[src/rtl/urna_pkg.sv]
// Shared types and constants for the ballot-box keypad front end.
// Holds the FSM state encoding, default timing constants and candidate codes.
package urna_pkg;

  typedef enum logic [1:0] {
    IDLE     = 2'd0,
    DEBOUNCE = 2'd1,
    EMIT     = 2'd2,
    WAIT_REL = 2'd3
  } state_t;

  localparam int DEB_CYCLES_DEF     = 4;
  localparam int TIMEOUT_CYCLES_DEF = 1000;
  localparam int DIGIT_W            = 4;
  localparam int NUM_KEYS           = 10;
  localparam int NUM_LINES          = NUM_KEYS + 1;  // digit keys plus cancel (MSB)

  // Candidate codes as expected by the downstream vote decoder.
  localparam logic [DIGIT_W-1:0] CAND_1 = 4'd1;
  localparam logic [DIGIT_W-1:0] CAND_2 = 4'd2;
  localparam logic [DIGIT_W-1:0] CAND_3 = 4'd3;

  function automatic logic one_hot(input logic [NUM_KEYS-1:0] keys);
    return (keys != '0) && ((keys & (keys - 1'b1)) == '0);
  endfunction

  function automatic logic [DIGIT_W-1:0] key_index(input logic [NUM_KEYS-1:0] keys);
    logic [DIGIT_W-1:0] idx;
    idx = '0;
    for (int i = 0; i < NUM_KEYS; i++) begin
      if (keys[i]) idx = DIGIT_W'(i);
    end
    return idx;
  endfunction

endpackage

[src/rtl/teclado_urna_if.sv]
// Keypad interface: raw key lines in, decoded digit/event pulses out.
// The slave modport is the keypad decoder, the master modport is its user.
interface teclado_urna_if;
  import urna_pkg::*;

  logic [NUM_KEYS-1:0] key_raw;
  logic                cancel_raw;
  logic [DIGIT_W-1:0]  digit;
  logic                valid;
  logic                pos;
  logic                cancel;
  logic                err;
  logic                timeout;

  modport master (
    output key_raw, cancel_raw,
    input  digit, valid, pos, cancel, err, timeout
  );

  modport slave (
    input  key_raw, cancel_raw,
    output digit, valid, pos, cancel, err, timeout
  );

endinterface

[src/rtl/sync2.sv]
// Two-flop synchronizer for asynchronous inputs, parameterized by width.
module sync2 #(
  parameter int WIDTH = 1
) (
  input  logic             clk,
  input  logic             rst,
  input  logic [WIDTH-1:0] d,
  output logic [WIDTH-1:0] q
);

  logic [WIDTH-1:0] meta;

  // NOTE: non-blocking assignments make meta and q sample together, giving two real stages.
  always_ff @(posedge clk) begin
    if (rst) begin
      meta <= '0;
      q    <= '0;
    end else begin
      meta <= d;
      q    <= meta;
    end
  end

endmodule

[src/rtl/teclado_urna.sv]
// Ballot-box keypad decoder: synchronize, debounce, classify and emit key events.
// Optional partial-entry timeout is built only when TECLADO_TIMEOUT_EN is defined.
module teclado_urna
  import urna_pkg::*;
#(
  parameter int DEB_CYCLES     = DEB_CYCLES_DEF,
  parameter int TIMEOUT_CYCLES = TIMEOUT_CYCLES_DEF
) (
  input  logic           clk,
  input  logic           rst,
  teclado_urna_if.slave  bus
);

  localparam int CNT_W = $clog2(DEB_CYCLES + 1);

  if (DEB_CYCLES < 1 || TIMEOUT_CYCLES < 1) begin : g_bad_params
    $error("teclado_urna: DEB_CYCLES and TIMEOUT_CYCLES must be at least 1");
  end

  logic [NUM_LINES-1:0] lines;

  sync2 #(.WIDTH(NUM_LINES)) u_sync (
    .clk (clk),
    .rst (rst),
    .d   ({bus.cancel_raw, bus.key_raw}),
    .q   (lines)
  );

  state_t               state_q, state_d;
  logic [NUM_LINES-1:0] cand_q, cand_d;
  logic [CNT_W-1:0]     cnt_q, cnt_d;
  logic                 pos_q, pos_d;
  logic [DIGIT_W-1:0]   digit_q, digit_d;
  logic                 valid_q, valid_d;
  logic                 cancel_q, cancel_d;
  logic                 err_q, err_d;

`ifdef TECLADO_TIMEOUT_EN
  localparam int TCNT_W = $clog2(TIMEOUT_CYCLES + 1);
  logic [TCNT_W-1:0] tcnt_q, tcnt_d;
  logic              timeout_q, timeout_d;
`endif

  always_comb begin
    // NOTE: every variable gets a default first so no path through the case infers a latch.
    state_d  = state_q;
    cand_d   = cand_q;
    cnt_d    = cnt_q;
    pos_d    = pos_q;
    digit_d  = digit_q;
    valid_d  = 1'b0;
    cancel_d = 1'b0;
    err_d    = 1'b0;
`ifdef TECLADO_TIMEOUT_EN
    tcnt_d    = '0;
    timeout_d = 1'b0;
`endif

    case (state_q)
      IDLE: begin
        if (|lines) begin
          state_d = DEBOUNCE;
          cand_d  = lines;
          cnt_d   = '0;
        end
`ifdef TECLADO_TIMEOUT_EN
        // A press in this cycle wins over an expiring partial entry.
        else if (pos_q) begin
          if (tcnt_q == TCNT_W'(TIMEOUT_CYCLES - 1)) begin
            timeout_d = 1'b1;
            pos_d     = 1'b0;
          end else begin
            tcnt_d = (&tcnt_q) ? tcnt_q : tcnt_q + 1'b1;
          end
        end
`endif
      end

      DEBOUNCE: begin
        if (lines == '0) begin
          state_d = IDLE;
        end else if (lines != cand_q) begin
          cand_d = lines;
          cnt_d  = '0;
        end else if (cnt_q == CNT_W'(DEB_CYCLES)) begin
          state_d = EMIT;
          // Cancel outranks digits; several digits at once are rejected.
          if (cand_q[NUM_LINES-1]) begin
            cancel_d = 1'b1;
            pos_d    = 1'b0;
          end else if (one_hot(cand_q[NUM_KEYS-1:0])) begin
            valid_d = 1'b1;
            digit_d = key_index(cand_q[NUM_KEYS-1:0]);
            pos_d   = ~pos_q;
          end else begin
            err_d = 1'b1;
          end
        end else begin
          cnt_d = (&cnt_q) ? cnt_q : cnt_q + 1'b1;
        end
      end

      EMIT: begin
        state_d = WAIT_REL;
        cnt_d   = '0;
      end

      WAIT_REL: begin
        if (|lines) begin
          cnt_d = '0;
        end else if (cnt_q == CNT_W'(DEB_CYCLES - 1)) begin
          state_d = IDLE;
        end else begin
          cnt_d = (&cnt_q) ? cnt_q : cnt_q + 1'b1;
        end
      end

      default: state_d = IDLE;
    endcase
  end

  always_ff @(posedge clk) begin
    if (rst) begin
      state_q  <= IDLE;
      cand_q   <= '0;
      cnt_q    <= '0;
      pos_q    <= 1'b0;
      digit_q  <= '0;
      valid_q  <= 1'b0;
      cancel_q <= 1'b0;
      err_q    <= 1'b0;
`ifdef TECLADO_TIMEOUT_EN
      tcnt_q    <= '0;
      timeout_q <= 1'b0;
`endif
    end else begin
      state_q  <= state_d;
      cand_q   <= cand_d;
      cnt_q    <= cnt_d;
      pos_q    <= pos_d;
      digit_q  <= digit_d;
      valid_q  <= valid_d;
      cancel_q <= cancel_d;
      err_q    <= err_d;
`ifdef TECLADO_TIMEOUT_EN
      tcnt_q    <= tcnt_d;
      timeout_q <= timeout_d;
`endif
    end
  end

  assign bus.digit  = digit_q;
  assign bus.valid  = valid_q;
  assign bus.pos    = pos_q;
  assign bus.cancel = cancel_q;
  assign bus.err    = err_q;
`ifdef TECLADO_TIMEOUT_EN
  assign bus.timeout = timeout_q;
`else
  assign bus.timeout = 1'b0;
`endif

endmodule

[src/flat_wrapper.sv]
// flat-port wrapper written by rule: the top's interface ports become plain ports
module teclado_urna_flat import urna_pkg::*;
#(
  parameter int DEB_CYCLES     = DEB_CYCLES_DEF,
  parameter int TIMEOUT_CYCLES = TIMEOUT_CYCLES_DEF
)
  (clk, rst, bus_key_raw, bus_cancel_raw, bus_digit, bus_valid, bus_pos, bus_cancel, bus_err, bus_timeout);
  teclado_urna_if bus_i ();
  input  logic clk;
  input  logic rst;
  input wire logic [$bits(bus_i.key_raw)-1:0] bus_key_raw;
  input wire logic [$bits(bus_i.cancel_raw)-1:0] bus_cancel_raw;
  output wire logic [$bits(bus_i.digit)-1:0] bus_digit;
  output wire logic [$bits(bus_i.valid)-1:0] bus_valid;
  output wire logic [$bits(bus_i.pos)-1:0] bus_pos;
  output wire logic [$bits(bus_i.cancel)-1:0] bus_cancel;
  output wire logic [$bits(bus_i.err)-1:0] bus_err;
  output wire logic [$bits(bus_i.timeout)-1:0] bus_timeout;
  assign bus_i.key_raw = bus_key_raw;
  assign bus_i.cancel_raw = bus_cancel_raw;
  assign bus_digit = bus_i.digit;
  assign bus_valid = bus_i.valid;
  assign bus_pos = bus_i.pos;
  assign bus_cancel = bus_i.cancel;
  assign bus_err = bus_i.err;
  assign bus_timeout = bus_i.timeout;
  teclado_urna #(.DEB_CYCLES(DEB_CYCLES), .TIMEOUT_CYCLES(TIMEOUT_CYCLES)) u_core (.clk(clk), .rst(rst), .bus(bus_i));
endmodule
[config.mk]
export PLATFORM = asap7
export DESIGN_NAME = teclado_urna_flat
export DESIGN_NICKNAME = d
export VERILOG_FILES = /design/src/rtl/urna_pkg.sv /design/src/rtl/teclado_urna_if.sv /design/src/rtl/sync2.sv /design/src/rtl/teclado_urna.sv /design/src/flat_wrapper.sv
export SDC_FILE = /design/constraint.sdc
export NUM_CORES = 1
export LEC_CHECK = 0
export BUFFER_PORTS_ARGS = -buffer_cell BUFx2_ASAP7_75t_R
export CAP_MARGIN = 20
export CELL_PAD_IN_SITES_DETAIL_PLACEMENT = 1
export CELL_PAD_IN_SITES_GLOBAL_PLACEMENT = 1
export CORE_MARGIN = 2
export CORE_UTILIZATION = 52
export CORNER = TC
export CTS_CLUSTER_DIAMETER = 50
export CTS_CLUSTER_SIZE = 25
export DETAILED_ROUTE_END_ITERATION = 8
export PLACE_DENSITY = 0.91
export SKIP_LAST_GASP = 1
export SYNTH_ARGS = -nofsm -noshare
export SYNTH_HDL_FRONTEND = slang
export SYNTH_SLANG_ARGS = --single-unit
[constraint.sdc]
# times in ps, capacitances in fF
create_clock -name clk -period 450 [get_ports clk]
set_clock_uncertainty 10 [all_clocks]
set_input_delay 67.5 -clock clk [delete_from_list [all_inputs] [get_ports clk]]
set_output_delay 67.5 -clock clk [all_outputs]
set_load 5 [all_outputs]
==> key figures <==
Status
  – Status: finished, final reports clean

Cells and area
  – Final non-filler cell total: 332
  – Most frequent cells in the layout: DFFHQNx1, INVx1, BUFx2
  – Final Util: around 57%
  – Ratio of cells with drive above 1 in the final layout: between 30% and 40%
  – Most common cell after layout, fill and taps aside: DFFHQNx1
  – Nets: about 280
  – Layout area overhead: 6.14%
  – Design area: 38.3 um2
  – # diodes: 0

Logic synthesis
  – Compound-Gate Fraction of Synth Area: 15.5%
  – Top cell type's share of synthesized area: 37.1%
  – Mapped Area: 36.1 um2
  – Ys async rst share: 0%
  – Adder and majority gate portion of the synthesized area: 0.404%
  – Synth Register Bits: 46
  – Area leader, netlist: DFFHQNx1
  – Synth area leaders: DFFHQNx1, XNOR2x2, OA211x2
  – Post-Syn Nets: 275
  – Register area share after synthesis: between 30% and 40%
  – Synth warnings: 1
  – Most used DFF post-synth: DFFHQNx1
  – Xor/xnor share of the synthesized area: 9.81%
  – Largest family of logic cells by synthesized area: simple AND/OR/NAND/NOR gates
  – Post-synthesis simple-gate area fraction: between 20 and 30%
  – Synth Instances: 262
  – Distinct cells, synth: 39
  – Mean area per synthesized cell: 0.138 um2

Timing
  – Period minus WS final: 334 ps
  – Final setup margin: 116 ps
  – RSZ-0062 raised after global routing: no
  – Final setup vio count: 0
  – Hold WS: 7.33 ps
  – Final TNS setup: 0 ps
  – Fin. Hold Viols: 0
  – Final Max Tran Viols: 0
  – Peak Freq: 3000 MHz
  – Slew headroom: slightly above 70%
  – Worst Tran Pin Value: slightly above 90 ps
  – Final Cycle Share: 74.2%

Clocking
  – Post-cts sizing count: 0
  – Post-CTS setup-driven buffer insertion count: 0
  – TritonCTS clock tree: built
  – Reg clk slew, reported paths: 48 ps
  – Hold-fix buffers at CTS: 0
  – Clock root buffer: BUFx2
  – CTS Sinks: 46
  – Worst-Skew Late Latency: 60 ps
  – H-Tree Depth: 2
  – Maximum clock path buffer count: 2
  – CTS buffer count: 5

Drt
  – Uppermost layer routed: M5
  – WL M3: 327 um
  – DRT Wirelength: 636 um
  – ANT nets after route: 0
  – WL M4: roughly 58 um
  – Wire per inst: 1.92 um
  – Router iterations before antenna repair: 3
  – Vias: 2,200
  – Remaining DRCs: 0
  – M2 WL: 239 um
  – DRT iter0 DRCs: 25
  – Vias/cell: 6.63

Floorplan
  – Die Y: 12.3 um
  – Die area: 152 um2
  – I/O Pins: 22
  – Die W: 12.3 um
  – Initial Utilization: 54.0%
  – # rows: 30
  – Core ar.: 66.9 um2

Place
  – Final HPWL DP: 488 um
  – DP Area: 37.3 um2
  – Pre-CTS WS: 126 ps
  – IO buf count: 20
  – Final GP Congestion: about 0.54
  – Placed Cells: 324

Worst setup path
  – Critical path type: flip-flop to flip-flop
  – Crit path arrival time: roughly 370 ps
  – CP Launch Type: flip-flop
  – FF-to-FF path depth: 5
  – CP Capture Type: flip-flop
  – RR Endpoint: u_core.bus.digit[3]
  – CP max FO: 9
  – R2r setup slk: about 120 ps
  – CP Data Required Time: 484 ps
  – R2R Path Start: u_core.cand_q[3]

Power and ir drop
  – Total power: 0.297 mW
  – Comb power frac: a little over a quarter
  – NetSw: 0.0936 mW
  – Maximum vdd drop: between 1500 and 2000 uV
  – Switching share of power: 31.5%
  – Clk pwr share: between 20% and 30%
  – Static Leakage: 31.5 nW
  – Internal power component: 0.203 mW
  – Part of the power in registers: approximately 47%
  – Power density over the cells: 7750 nW/um2

GRT
  – Pin count of the biggest net entering global routing: 30
  – First-pass GRT wire length: about 1.1 mm
  – Vias in the first global route: 2,205
  – GRT Total Usage: 5.32%
  – GRT Residual Overflow: 0

Worst hold path
  – Min-Delay Path Class: input pin to flip-flop
  – WHS Endpoint: u_core.u_sync.meta[2]
  – Hold_sp: bus_key_raw[2]
  – WHS Path Cells: 2

Job
  – Max-Cap Viols: 0
cell usage after synthesis (5+ instances only):
library cell	n
XNOR2x2	11
NAND2x1	13
AO21x1	7
BUFx2	8
OR3x1	5
BUFx6f	9
OA211x2	14
DFFHQNx1	46
AND2x2	14
INVx1	31
OR2x2	5
AND3x1	14
AND4x1	11
XOR2x2	10
NOR2x1	16
layer usage:
metal | vias to the layer above | GRT usage, %
M4 | 9 | 2.05
M7 | - | 0
M1 | 906 | -
M2 | 1195 | 11.0
M3 | 90 | 11.3
M5 | 0 | 1.46
M6 | 0 | 0
power by group through the flow:
stage                     sequential (mW)  clock, mW  combinational (mW)
final                               0.139     0.0813              0.0771
after global routing                0.139     0.0851              0.0805
after CTS                           0.139     0.0818              0.0770
after detailed placement            0.144          0              0.0766
after global placement              0.144          0              0.0753
after floorplan                     0.137          0              0.0825
cells by family after synthesis:
kind of cell / Yosys count
and+or+nand+nor: 99
xor gates and xnor gates: 22
adders and majority gates: 1
buffers and inverters: 51
AOI/OAI and AO/OA: 42
DFF: 46
other: 1
worst max path at each step:
stage	start	endpoint	slack (ps)	depth (start not counted)
global route	u_core.cand_q[3]	u_core.bus.digit[3]	107	5
detailed placement	u_core.cand_q[3]	u_core.bus.digit[3]	126	5
global placement	u_core.cand_q[3]	u_core.bus.digit[3]	132	5
CTS	u_core.cand_q[3]	u_core.bus.digit[3]	118	5
floorplan	u_core.cand_q[10]	u_core.bus.digit[2]	158	6
finish	u_core.cand_q[3]	u_core.bus.digit[3]	116	5
registers in the layout (all words and copies together) (netlist names), 2 cells and up:
signal / cells
u_core.bus.digit: 4
u_core.cnt_q: 3
u_core.u_sync.meta: 11
u_core.state_q: 2
u_core.u_sync.q: 11
u_core.cand_q: 11
layout make-up:
cell class	instances	area, um2
tap	60	1.75
fill	475	28.6
sequential	46	13.4
clock inverter	2	0.219
multi-input combinational	164	19.1
tie	1	0.0437
clock buffer	6	0.802
inverter	31	1.36
timing repair buffer	22	1.63
critical path, cell delays in order, from the launching register on:
cell,delay [ps]
DFFHQNx1,93
XOR2x1,40
OR4x1,47
OR5x1,69
OR4x1,49
OAI21x1,10
Note: power is estimated with default switching activity, not from simulation.
